==> src/rtl/mini_mips_control.sv <==
// rtl/mini_mips_control.sv - multi-cycle control FSM for the 16-bit mini MIPS datapath
// Optional retired-instruction counter: define MINI_MIPS_RETIRE_COUNT_EN.
module mini_mips_control (
  input  logic        clk,
  input  logic        rst_n,
  input  logic        start,
  input  logic [3:0]  opcode,
  input  logic [2:0]  func,
  input  logic        zero,
  input  logic        mem_ready,
  output logic        pc_write,
  output logic [1:0]  pc_src,
  output logic        ir_write,
  output logic        mem_read,
  output logic        mem_write,
  output logic        iord,
  output logic        reg_write,
  output logic        reg_dst,
  output logic        mem_to_reg,
  output logic        alu_src_a,
  output logic [1:0]  alu_src_b,
  output logic [2:0]  alu_op,
  output logic        busy,
  output logic        halted,
  output logic        illegal
`ifdef MINI_MIPS_RETIRE_COUNT_EN
  ,
  output logic [15:0] retired
`endif
);

  typedef enum logic [2:0] {
    IDLE   = 3'd0,
    FETCH  = 3'd1,
    DECODE = 3'd2,
    EXEC   = 3'd3,
    MEM    = 3'd4,
    WB     = 3'd5,
    HALT   = 3'd6,
    ERR    = 3'd7
  } state_t;

  localparam logic [3:0] OP_R    = 4'h0;
  localparam logic [3:0] OP_ADDI = 4'h1;
  localparam logic [3:0] OP_ANDI = 4'h2;
  localparam logic [3:0] OP_ORI  = 4'h3;
  localparam logic [3:0] OP_LW   = 4'h4;
  localparam logic [3:0] OP_SW   = 4'h5;
  localparam logic [3:0] OP_BEQ  = 4'h6;
  localparam logic [3:0] OP_BNE  = 4'h7;
  localparam logic [3:0] OP_J    = 4'h8;
  localparam logic [3:0] OP_HALT = 4'hF;

  localparam logic [2:0] ALU_ADD = 3'b000;
  localparam logic [2:0] ALU_SUB = 3'b001;
  localparam logic [2:0] ALU_AND = 3'b010;
  localparam logic [2:0] ALU_OR  = 3'b011;

  state_t state, state_nx;
  logic   op_legal;

  always_comb begin
    case (opcode)
      OP_R:    op_legal = (func != 3'b111);
      OP_ADDI, OP_ANDI, OP_ORI, OP_LW, OP_SW,
      OP_BEQ, OP_BNE, OP_J, OP_HALT: op_legal = 1'b1;
      default: op_legal = 1'b0;
    endcase
  end

  always_ff @(posedge clk or negedge rst_n) begin
    if (!rst_n) state <= IDLE;
    else        state <= state_nx;
  end

  always_comb begin
    state_nx   = state;
    pc_write   = 1'b0;
    pc_src     = 2'b00;
    ir_write   = 1'b0;
    mem_read   = 1'b0;
    mem_write  = 1'b0;
    iord       = 1'b0;
    reg_write  = 1'b0;
    reg_dst    = 1'b0;
    mem_to_reg = 1'b0;
    alu_src_a  = 1'b0;
    alu_src_b  = 2'b00;
    alu_op     = ALU_ADD;
    halted     = 1'b0;
    illegal    = 1'b0;
    busy       = !(state inside {IDLE, HALT, ERR});

    case (state)
      IDLE: if (start) state_nx = FETCH;

      FETCH: begin
        mem_read = 1'b1;
        if (mem_ready) begin
          ir_write  = 1'b1;
          pc_write  = 1'b1;
          alu_src_b = 2'b01;
          state_nx  = DECODE;
        end
      end

      // ALU precomputes pc + offset so a branch finds its target in ALUOut
      DECODE: begin
        alu_src_b = 2'b11;
        if (!op_legal) begin
          state_nx = ERR;
        end else if (opcode == OP_J) begin
          pc_write = 1'b1;
          pc_src   = 2'b10;
          state_nx = FETCH;
        end else if (opcode == OP_HALT) begin
          state_nx = HALT;
        end else begin
          state_nx = EXEC;
        end
      end

      EXEC: begin
        alu_src_a = 1'b1;
        case (opcode)
          OP_R: begin
            alu_op   = func;
            state_nx = WB;
          end
          OP_ADDI, OP_ANDI, OP_ORI: begin
            alu_src_b = 2'b10;
            alu_op    = (opcode == OP_ANDI) ? ALU_AND :
                        (opcode == OP_ORI)  ? ALU_OR  : ALU_ADD;
            state_nx  = WB;
          end
          OP_LW, OP_SW: begin
            alu_src_b = 2'b10;
            state_nx  = MEM;
          end
          OP_BEQ, OP_BNE: begin
            alu_op   = ALU_SUB;
            pc_src   = 2'b01;
            pc_write = (opcode == OP_BEQ) ? zero : !zero;
            state_nx = FETCH;
          end
          default: state_nx = ERR;
        endcase
      end

      MEM: begin
        iord      = 1'b1;
        mem_read  = (opcode == OP_LW);
        mem_write = (opcode == OP_SW);
        if (mem_ready) state_nx = (opcode == OP_LW) ? WB : FETCH;
      end

      WB: begin
        reg_write  = 1'b1;
        reg_dst    = (opcode == OP_R);
        mem_to_reg = (opcode == OP_LW);
        state_nx   = FETCH;
      end

      HALT: halted = 1'b1;

      ERR: illegal = 1'b1;

      default: state_nx = IDLE;
    endcase
  end

`ifdef MINI_MIPS_RETIRE_COUNT_EN
  // Every legal path back to FETCH finishes an instruction; HALT retires the halt itself
  logic retire;

  always_comb begin
    retire = ((state_nx == FETCH) && (state inside {DECODE, EXEC, MEM, WB})) ||
             ((state == DECODE) && (state_nx == HALT));
  end

  always_ff @(posedge clk or negedge rst_n) begin
    if (!rst_n)      retired <= 16'd0;
    else if (retire) retired <= retired + 16'd1;
  end
`endif

endmodule

==> config.mk <==
export PLATFORM = ihp-sg13g2
export DESIGN_NAME = mini_mips_control
export DESIGN_NICKNAME = d
export VERILOG_FILES = /design/src/rtl/mini_mips_control.sv
export SDC_FILE = /design/constraint.sdc
export NUM_CORES = 1
export LEC_CHECK = 0
export BUFFER_PORTS_ARGS = -buffer_cell sg13g2_buf_2
export CELL_PAD_IN_SITES_DETAIL_PLACEMENT = 0
export CELL_PAD_IN_SITES_GLOBAL_PLACEMENT = 1
export CORE_AREA = 30 30 93 96
export CTS_CLUSTER_SIZE = 7
export DETAILED_ROUTE_END_ITERATION = 7
export DIE_AREA = 0 0 123 126
export GPL_TIMING_DRIVEN = 0
export PLACE_DENSITY_LB_ADDON = 0.1
export SYNTH_ARGS = -nofsm -noshare
export SYNTH_HDL_FRONTEND = slang
export SYNTH_SLANG_ARGS = --single-unit
export TNS_END_PERCENT = 10
==> constraint.sdc <==
create_clock -name clk -period 1.94 [get_ports clk]
set_input_delay 0 -clock clk [delete_from_list [all_inputs] [get_ports clk]]
set_output_delay 0 -clock clk [all_outputs]
set_load 0.02 [all_outputs]
Word level (Yosys, flattened, before mapping)

Cells that the tools add are included.

Add/sub/neg operators: 0
Magnitude comparators: 0
Multiply operators: 0
Mux-type cells: 37
Equality and inequality tests: 20
Bitwise gates (word level): 0
Shift operators: 0
Div/mod/pow operators: 0
Reduce and logical (&&, ||, !) cells: 13

Operator list:

| kind                                          | count |
|---|---|
| 2-to-1 mux 3 bit                              | 8 |
| one-hot mux 3 bit (3 select lines)            | 2 |
| one-hot mux 3 bit (6 select lines)            | 1 |
| == test 4 x 3 -> 1 bit, second input constant | 4 |
| 2-to-1 mux 1 bit                              | 16 |
| == test 3 bit, second input constant          | 4 |
| 2-to-1 mux 2 bit                              | 5 |
| OR reduction 9 bit                            | 1 |
| == test 4 x 2 -> 1 bit, second input constant | 2 |
| == test 4 bit, second input constant          | 2 |
| == test 3 x 2 -> 1 bit, second input constant | 2 |
| inequality test 2 bit, second input constant  | 3 |
| one-hot mux 2 bit (3 select lines)            | 1 |
| nonzero test 6 bit                            | 1 |
| OR reduction 5 bit                            | 1 |
| == test 4 x 1 -> 1 bit, second input constant | 1 |
| logical NOT 4 bit                             | 1 |
| one-hot mux 1 bit (2 select lines)            | 2 |
| one-hot mux 2 bit (2 select lines)            | 1 |
| AND reduction 4 bit                           | 1 |
| OR reduction 2 bit                            | 2 |
| OR reduction 4 bit                            | 1 |
| == test 3 x 1 -> 1 bit, second input constant | 1 |
| logical NOT 3 bit                             | 1 |
| 5 further kinds                               | 6 |

Word-level logic and storage cells: 71
Bits in latches: 0
Register bits: 3
Bits of input ports: 12
RAM bits: 0
Output and inout bits: 19
Bits in read-only memories: 0
Memories: 0

Depth between registers and ports, before layout

Gate-level depths: netlist of run 1.

Depth in word-level cells: 5
Mapped depth: 5
Gate-level depth less buffers: 4

Worst setup path after synthesis of run 1

No wires, ideal clock.

Path type: flip-flop to output port
Start: reg state[2]
End: out mem_write
Slack: 1055 ps
Arrival: 885 ps
Stages on the path, launching flop included: 5
Path through: dfrbpq_1 -> nor2b_2 -> nor2b_1 -> nand2_1 -> nor3_1

Cells in the longest elaborated chain, start to end: 2

Ends and longest elaborated chain:

| element                | line | text |
|---|---|---|
| from (decl)            | 59   | `state_t state, state_nx;` |
| from (signal assigned) | 73   | `else state <= state_nx;` |
| == test 3 bit          | 94   | `case (state)` |
| 2-to-1 mux 1 bit       | 94   |  |
| to (decl)              | 15   | `output logic mem_write,` |

Every way passes these cells.

Worst setup path after layout of run 1

Start: reg state[0]
End: out reg_dst

Cells in the longest elaborated chain, start to end: 2

Ends and longest elaborated chain:

| element          | line | text |
|---|---|---|
| == test 3 bit    | 94   |  |
| 2-to-1 mux 1 bit | 94   |  |
| to (decl)        | 18   | `output logic reg_dst,` |

Every way passes these cells.

==> flow_metrics.tcl, run 1 <==
set metrics [dict create \
    syn_avg_cell_area_sq_um 10.8 \
    ys_warn_count 1 \
    maxCapViolCount 0 \
    synth_most_common_cell "nor3_1" \
    criticalPathCategory "register to output pin" \
    skew_ns 0.000471 \
    cts_sinks 3 \
    first_pass_iters 3 \
    pwr_density_cell_mw_per_mm2 488 \
    port_buffers 29 \
    clk_path_buf_depth 2 \
    pin_count 31 \
    max_stage_delay_ns 0.21 \
    viasPerCell 4.85 \
    whs_ns 0.0472 \
    ctsResizeCount 0 \
    cts_buffers 3 \
    tritoncts "done" \
    first_iter_violations 24 \
    multiInputGateArea_sq_um 613 \
    startpoint_type "register" \
    clock_latency_ns 0.13 \
    die_h_um 126 \
    ant_nets 0 \
    cpMaxStageDelayCell "dfrbpq_1" \
    reg_top3 "state x3" \
    timing.final.hold_violations 0 \
    crit_cells 6 \
    yosys.area.top_type "dfrbpq_1" \
    setup_violations 0 \
    crit_fanout 8 \
    dieArea_sq_mm 0.0155 \
    wire_per_inst_um 25.1 \
    crit_chain "buf_4, buf_1, nor2b_1, nand2_1, nor3_1, buf_2" \
    cp.arrival_ns 1.14 \
    fillers 304 \
    drv_slew 0 \
    required_ns 1.94 \
    ys_types 23 \
    netlist_instances 79 \
    grt_max_degree 9 \
    max_freq_mhz 873 \
    dp_hpwl_um 2620 \
    regToRegEndpoint "state[0]" \
    antenna_found_initial 0 \
    cts-root-buf "buf_2" \
    critPathBufInv 3 \
    yosysTopAreaCellShare_pct 17.2 \
    vdd_drop_max_v 0.00489 \
    p_leak_nw 179 \
    relSlewSlack_pct 89.7 \
    wirelength_um 2940 \
    hp-class "input port to async pin" \
    period_share_pct 59.0 \
    grt_pass1_wl_um 4340 \
    rsz0062_at_grt "false" \
    netlist_area_sq_um 856 \
    num_rows 17 \
    cts_max_level 1 \
    ys.flop_type "dfrbpq_1" \
    min_period_ns 1.14 \
    tap_cells 0 \
    area_growth_pct 38.8 \
    endpoint_kind "output pin" \
    drive_gt1_share_pct 31.6 \
    overflow 0 \
    seq_area_sq_um 147 \
    postCtsSetupRepairBufs 0 \
    timing.rr.start "state[0]" \
    ys_seq_area_share_pct 17.2 \
    drc_errors 0 \
    vias 567 \
    ys_ff_latch 3 \
    critical-path-top-delay-family "simple AND/OR/NAND/NOR gates" \
    grt_pass1_vias 615 \
    largest-register "state" \
    synthTopCellsByCount "nor3_1 (11), nand2_1 (8), nor2_1 (7), nor2b_1 (7), o21ai_1 (7)" \
    ff2ff_path_depth 5 \
    gp_congestion 0.514 \
    globalRouteTotalUtil_pct 2.58 \
    n_antenna_cell 0 \
    tightest_slew_ns 0.258 \
    clk_pin_slew_ns 0.03 \
    drv_fanout 0 \
    synth_area_leaders "dfrbpq_1 (17%), nor3_1 (12%), nor2b_1 (7.4%)" \
    die_w_um 123 \
    r2r_setup_slack_ns 0.97 \
    synth_nets 91 \
    largest_reg_flops 3 \
    run_status "finished clean" \
    fin_setup_tns_ns 0 \
    fin_nets 130 \
    cts_hold_buf 0 \
    start_util_pct 21.4 \
    coreArea_sq_mm 0.00401 \
]
-- cell families (layout without fill, tap and decap cells) --
kind of cell | Yosys count | in the layout | share of synthesized area, %
AOI/OAI and AO/OA | 13 | 13 | 14.4
DFF | 3 | 3 | 17.2
and+or+nand+nor | 53 | 53 | 55.5
buffers and inverters | 9 | 47 | 11.2
xor gates and xnor gates | 1 | 1 | 1.69
-- how the worst max path moves through the flow --
stage,startpoint,to,slack (ns)
2_1_floorplan,state[2],mem_write,1.06
3_3_place_gp,state[1],pc_write,1.05
3_5_place_dp,state[0],reg_dst,0.93
4_1_cts,state[0],reg_dst,0.78
5_1_grt,state[2],pc_write,0.69
6_report,state[0],reg_dst,0.80
-- report_power, final --
part / switching (mW) / internal, mW
Clock: 0.0187 / 0.0316
Combinational: 0.213 / 0.171
Sequential: 0.0221 / 0.124
-- cells in the final DEF, fill, tap and decap left out, drive strengths merged --
cell     n
a21oi    5
a221oi   1
and2     4
and3     1
buf     42
dfrbpq   3
inv      5
nand2    8
nand2b   6
nand3    2
nand3b   2
nand4    1
nor2     7
nor2b    8
nor3    11
nor4     1
o21ai    7
or2      1
or3      1
xnor2    1
-- worst register-to-register path, stage by stage, from the launching register on --
cell,delay [ns]
dfrbpq_1,0.21
buf_4,0.11
buf_1,0.15
o21ai_1,0.11
a221oi_1,0.15
and2_1,0.11
-- stage by stage --
step | instance area [sq um] | worst slack, ns | instances | util [%] | power [mW]
3_3_place_gp | 1120 | 1.05 | 108 | 27.9 | 0.532
3_5_place_dp | 1160 | 0.929 | 113 | 28.8 | 0.541
2_1_floorplan | 856 | 1.06 | 79 | - | 0.395
4_1_cts | 1190 | 0.775 | 117 | 29.6 | 0.593
5_1_grt | 1190 | 0.689 | 117 | 29.6 | 0.633
6_report | 1190 | 0.795 | 117 | 29.6 | 0.580
-- cell type report --
| cell class | count | area share, % |
|---|---|---|
| multi-input cells | 67 | 51.6 |
| repair buffers | 34 | 25.2 |
| flip-flops and latches | 3 | 12.4 |
| plain buffers | 5 | 6.26 |
| clock buffers | 3 | 2.29 |
| inverters | 4 | 1.83 |
| clock inverters | 1 | 0.458 |
-- routing by layer --
metal / wire (um) / vias to the layer above / GRT usage, % / part of all wire [%]
Metal5: 0 / - / 0 / 0
Metal4: 0 / 0 / 0 / 0
Metal3: 1110 / 0 / 3.62 / 38
Metal2: 1830 / 221 / 7.14 / 62
Metal1: - / 346 / - / -
Power figures use the tool's default switching activity.
==> run 2: changes to the inputs <==
ABC_AREA = 1   (was unset)
clock period = 1.16 ns   (was 1.94 ns; I/O delays follow)
==> run 2 against run 1 <==
  * Global-route usage is essentially flat
  * Hold slack improved by 0.0045 ns
  * Largest power group unchanged
  * Critical endpoint is now pc_write
  * Non-clock buffer count down 5
  * Synthesized cell count rose by 10%
  * Clock power up 67%
  * Count of clock-buffer cells in the layout unchanged
==> flow_metrics.tcl, run 2 <==
set metrics [dict create \
    comb_power_share_pct 63.3 \
    final_common_cell "buf_2" \
    gp_congestion 0.518 \
    drive_gt1_share_pct 37.6 \
    viasPerCell 4.94 \
    clk_path_buf_depth 2 \
    cts_sinks 3 \
    dp_hpwl_um 2580 \
    maxCapViolCount 0 \
    vias 617 \
    reg_top3 "state x3" \
    endpoint_kind "output pin" \
    cts-root-buf "buf_2" \
    n_antenna_cell 0 \
    drv_fanout 0 \
    cpMostUsedCell "buf_2" \
    synth_most_common_cell "nand2_1" \
    whs_ns 0.0517 \
    p_int_mw 0.509 \
    drc_errors 0 \
    netlist_instances 87 \
    synthTopCellsByCount "nand2_1 (23), inv_1 (12), nor2_1 (7)" \
    clock_latency_ns 0.13 \
    first_iter_violations 25 \
    die_h_um 126 \
    cts_max_level 1 \
    netlist_area_sq_um 856 \
    power.total_mw 0.994 \
    grt_max_degree 9 \
    startpoint_type "register" \
    power_frac_clock_pct 8.5 \
    coreArea_sq_mm 0.00401 \
    dieArea_sq_mm 0.0155 \
    swShare_pct 48.8 \
    cpMaxStageDelayCell "dfrbpq_1" \
    relSlewSlack_pct 92.9 \
    criticalPathCategory "register to output pin" \
    period_share_pct 90.4 \
    antenna_found_initial 0 \
    synth_area_leaders "nand2_1 (19%), dfrbpq_1 (17%), inv_1 (7.6%)" \
    port_buffers 30 \
    synth_nets 99 \
    die_w_um 123 \
    tritoncts "done" \
    largest_reg_flops 3 \
    area_growth_pct 39.6 \
    cts_buffers 3 \
    p_leak_nw 174 \
    setup_violations 0 \
    vdd_drop_max_v 0.00953 \
    pwr_density_cell_mw_per_mm2 831 \
    num_rows 17 \
    run_status "finished clean" \
    wirelength_um 2960 \
    grt_pass1_wl_um 4300 \
    crit_fanout 8 \
    pin_count 31 \
    yosysTopAreaCellShare_pct 19.5 \
    ys_seq_area_share_pct 17.2 \
    p_seq_share_pct 28.2 \
    skew_ns 0.00138 \
    cts_hold_buf 0 \
    first_pass_iters 4 \
    timing.final.hold_violations 0 \
    ys_warn_count 1 \
    hp-class "input port to async pin" \
    final_cell_mix "buf_2 (34), nand2_1 (22), inv_1 (13)" \
    ys_types 23 \
    globalRouteTotalUtil_pct 2.57 \
    fin_nets 138 \
    fin_setup_tns_ns 0 \
    overflow 0 \
    netSwitchingPower_mw 0.485 \
    required_ns 1.16 \
    syn_avg_cell_area_sq_um 9.84 \
    drv_slew 0 \
    tap_cells 0 \
    start_util_pct 21.4 \
    grt_pass1_vias 664 \
    largest-register "state" \
    max_freq_mhz 954 \
    min_period_ns 1.05 \
    ys.flop_type "dfrbpq_1" \
    cp.arrival_ns 1.05 \
    rsz0062_at_grt "false" \
    yosys.area.top_type "nand2_1" \
    ys_ff_latch 3 \
    crit_chain "inv_8, buf_2, nor2_1, nand2_2, inv_1, nand2_1, nand3_1, buf_2" \
    tightest_slew_ns 0.179 \
    wire_per_inst_um 23.7 \
    ant_nets 0 \
    max_stage_delay_ns 0.24 \
    clk_pin_slew_ns 0.03 \
]
## run 2: cell count changes in the layout (fill, tap and decap cells not counted), moves of 3 or more
cell,before,now
nor2_2,0,4
and2_1,4,1
buf_4,3,0
o21ai_1,7,4
nor3_1,11,5
nand3_1,2,6
nand2_2,0,3
nand2b_1,6,2
inv_1,5,13
nand2_1,8,22
nor2b_1,7,2
buf_1,6,3
## run 2: routing by layer
layer / vias to the layer above / global-route usage, % / wire length, um
Metal4: 0 / 0 / 0
Metal5: - / 0 / 0
Metal1: 357 / - / -
Metal3: 0 / 4.39 / 1400
Metal2: 260 / 6.10 / 1560
## run 2: cell families (layout without fill, tap and decap cells)
logic type	count (synthesis)	count (layout)	share of synthesized area (%)
simple gates	57	57	57.4
buf+inv	16	54	12.7
compound gates	10	10	11.0
flops	3	3	17.2
xor+xnor	1	1	1.69
## run 2: through the flow
stage	setup WS [ns]	instance area, sq um	utilization (%)	instances
final	0.112	1200	29.8	125
after global routing	0.0168	1200	29.8	125
after CTS	0.00660	1170	29.1	122
after detailed placement	0.100	1140	28.3	118
after global placement	0.230	1130	28.1	117
after floorplan	0.270	856	-	87
## run 2: critical path: cells and delay by family (launching register included)
family / cells / cell delay (ns)
DFF: 1 / 0.24
and+or+nand+nor: 4 / 0.35
buffers and inverters: 4 / 0.32
## run 2: layout make-up
type / count / area [sq um]
Clock buffer: 3 / 27.2
Clock inverter: 1 / 5.44
Fill cell: 317 / 2810
Inverter: 16 / 109
Multi-Input combinational cell: 68 / 604
Sequential cell: 3 / 147
Timing Repair Buffer: 34 / 303
## run 2: what timing repair did
item                       4_1_cts  5_1_grt
setup endpoints to repair        0        5
gates resized for setup          0        2
setup buffers                    0        3
## run 2: worst paths after layout
check / to / from / cells past startpoint / slack, ns
setup / recovery: pc_write / state[1] / 8 / 0.11
hold / removal: state[1] / rst_n / 1 / 0.05
setup reg to reg: state[1] / state[1] / 8 / 0.16
hold reg to reg: state[1] / state[1] / 2 / 0.35
max in group asynchronous: state[2] / rst_n / 1 / 1.09
min in group clk: state[2] / opcode[3] / 5 / 0.18
## run 2: power groups by stage
stage / Clock [mW] / Sequential, mW / Combinational, mW
after CTS: 0.0870 / 0.282 / 0.629
after global placement: 0 / 0.284 / 0.622
after global routing: 0.0913 / 0.287 / 0.707
final: 0.0841 / 0.280 / 0.629
after detailed placement: 0 / 0.284 / 0.627
after floorplan: 0 / 0.267 / 0.403
==> run 3: changes to the inputs <==
GPL_TIMING_DRIVEN = unset   (was 0)
clock period = 0.9 ns   (was 1.16 ns; I/O delays follow)
==> run 3 against run 2 <==
  * Cell count is 10% higher
  * Design area up 13%
  * Combinational power up 50%
  * Worst setup slack got worse by 0.091 ns
  * Via count up 6.8%
  * Core utilization is 3.9 points higher
  * Non-clock buffer count up 13
  * Clock skew grew 0.0012 ns
  * Sequential power up 31%
==> flow_metrics.tcl, run 3 (synthesis gave the netlist of run 2 again) <==
set metrics [dict create \
    vias 659 \
    crit_start "state[1]" \
    cts-root-buf "buf_2" \
    cts_buffers 3 \
    grt_pass1_wl_um 4510 \
    rsz0062_at_grt "true" \
    startpoint_type "register" \
    num_rows 17 \
    metal3_length_um 1450 \
    ant_nets 0 \
    clock_latency_ns 0.13 \
    final_cell_mix "buf_2 (33), nand2_1 (20), buf_1 (16)" \
    cpMaxStageDelayCell "dfrbpq_2" \
    design_area_sq_mm 0.00135 \
    first_pass_iters 4 \
    crit_fanout 7 \
    start_util_pct 21.4 \
    drc_errors 0 \
    die_h_um 126 \
    grt_pass1_vias 681 \
    fin_nets 151 \
    wire_per_inst_um 22.1 \
    tightest_slew_ns 0.160 \
    first_iter_violations 40 \
    grt_max_degree 8 \
    vdd_drop_max_v 0.00412 \
    antenna_found_initial 0 \
    run_status "finished clean" \
    gp_congestion 0.516 \
    die_w_um 123 \
    endpoint_kind "output pin" \
    hp-class "input port to async pin" \
    p_leak_nw 166 \
    setup_violations 0 \
    period_share_pct 97.7 \
    tritoncts "done" \
    skew_ns 0.00254 \
    reg_top3 "state x3" \
    whs_ns 0.0513 \
    drv_fanout 0 \
    drive_gt1_share_pct 43.5 \
    final_common_cell "buf_2" \
    area_growth_pct 58.1 \
    clk_path_buf_depth 2 \
    cp.arrival_ns 0.88 \
    largest_reg_flops 3 \
    max_stage_delay_ns 0.21 \
    drv_slew 0 \
    cts_max_level 1 \
    relSlewSlack_pct 93.6 \
    maxCapViolCount 0 \
    crit_chain "inv_8, nor3_2, inv_2, nor2_2, nand2_2, nand3_1, buf_2" \
    overflow 0 \
    pin_count 31 \
    min_period_ns 0.879 \
    pwr_density_cell_mw_per_mm2 1050 \
    globalRouteTotalUtil_pct 2.65 \
    tap_cells 0 \
    place_area_sq_mm 0.00121 \
    wl_metal4_um 5 \
    viasPerCell 4.78 \
    wirelength_um 3050 \
    timing.rr.start "state[1]" \
    largest-register "state" \
    coreArea_sq_mm 0.00401 \
    cts_sinks 3 \
    criticalPathCategory "register to output pin" \
    dp_hpwl_um 2720 \
    required_ns 0.90 \
    clk_pin_slew_ns 0.03 \
    max_freq_mhz 1140 \
    drt-metal2-wl_um 1600 \
    n_antenna_cell 0 \
    port_buffers 30 \
    final_core_util_pct 33.8 \
    dieArea_sq_mm 0.0155 \
    timing.final.hold_violations 0 \
]
==> run 3: changes by cell type in the layout (fill, tap and decap cells not counted), moves of 3 or more <==
cell	before	now
buf_1	3	16
dfrbpq_1	3	0
dfrbpq_2	0	3
nor2_1	7	4
nor2_2	4	7
==> run 3: routing by layer <==
layer   global-route usage, %  part of all wire, %  up-vias
Metal3                   4.64                   47        2
Metal4                      0                 0.16        0
Metal1                      -                    -      377
Metal5                      0                    0        -
Metal2                   6.15                   52      280
==> run 3: critical path, delay by kind of cell, from the launching register on <==
family	cells	cell delay, ns
and+or+nand+nor	4	0.32
DFF	1	0.21
buffers and inverters	3	0.22
==> run 3: timing repair <==
item,CTS,global route
pin swaps,1,4
hold buffers,0,0
gates resized for setup,6,9
setup buffers,2,4
setup endpoints to repair,11,11
==> run 3: power by group <==
group          total [mW]  switching [mW]  internal [mW]
registers           0.367          0.0741          0.293
logic               0.941           0.561          0.381
clock network       0.110          0.0414         0.0682
total                1.42           0.676          0.741
==> run 3: per-stage QoR <==
stage,power [mW],std cells,TNS [ns],setup WS (ns)
2_1_floorplan,0.863,87,0,0.0102
3_3_place_gp,1.25,128,0,0.00401
3_5_place_dp,1.25,128,0,0.00405
4_1_cts,1.40,134,-0.00787,-0.00787
5_1_grt,1.55,138,-0.379,-0.0720
6_report,1.42,138,0,0.0207
==> run 3: final cells by class <==
| cell class | instances | area (sq um) |
|---|---|---|
| repair buffers | 47 | 412 |
| multi-input cells | 68 | 644 |
| fillers | 306 | 2660 |
| inverters | 16 | 112 |
| clock inverters | 1 | 5.44 |
| flip-flops and latches | 3 | 152 |
| clock buffers | 3 | 27.2 |
==> run 3: path summary, 6_finish.rpt <==
| kind | to | slack, ns | depth (start not counted) |
|---|---|---|---|
| max | pc_write | 0.02 | 7 |
| min | state[1] | 0.05 | 1 |
| max reg2reg | state[0] | 0.04 | 8 |
| min reg2reg | state[1] | 0.33 | 2 |
| max in group asynchronous | state[0] | 0.83 | 1 |
| min in group clk | state[1] | 0.19 | 5 |
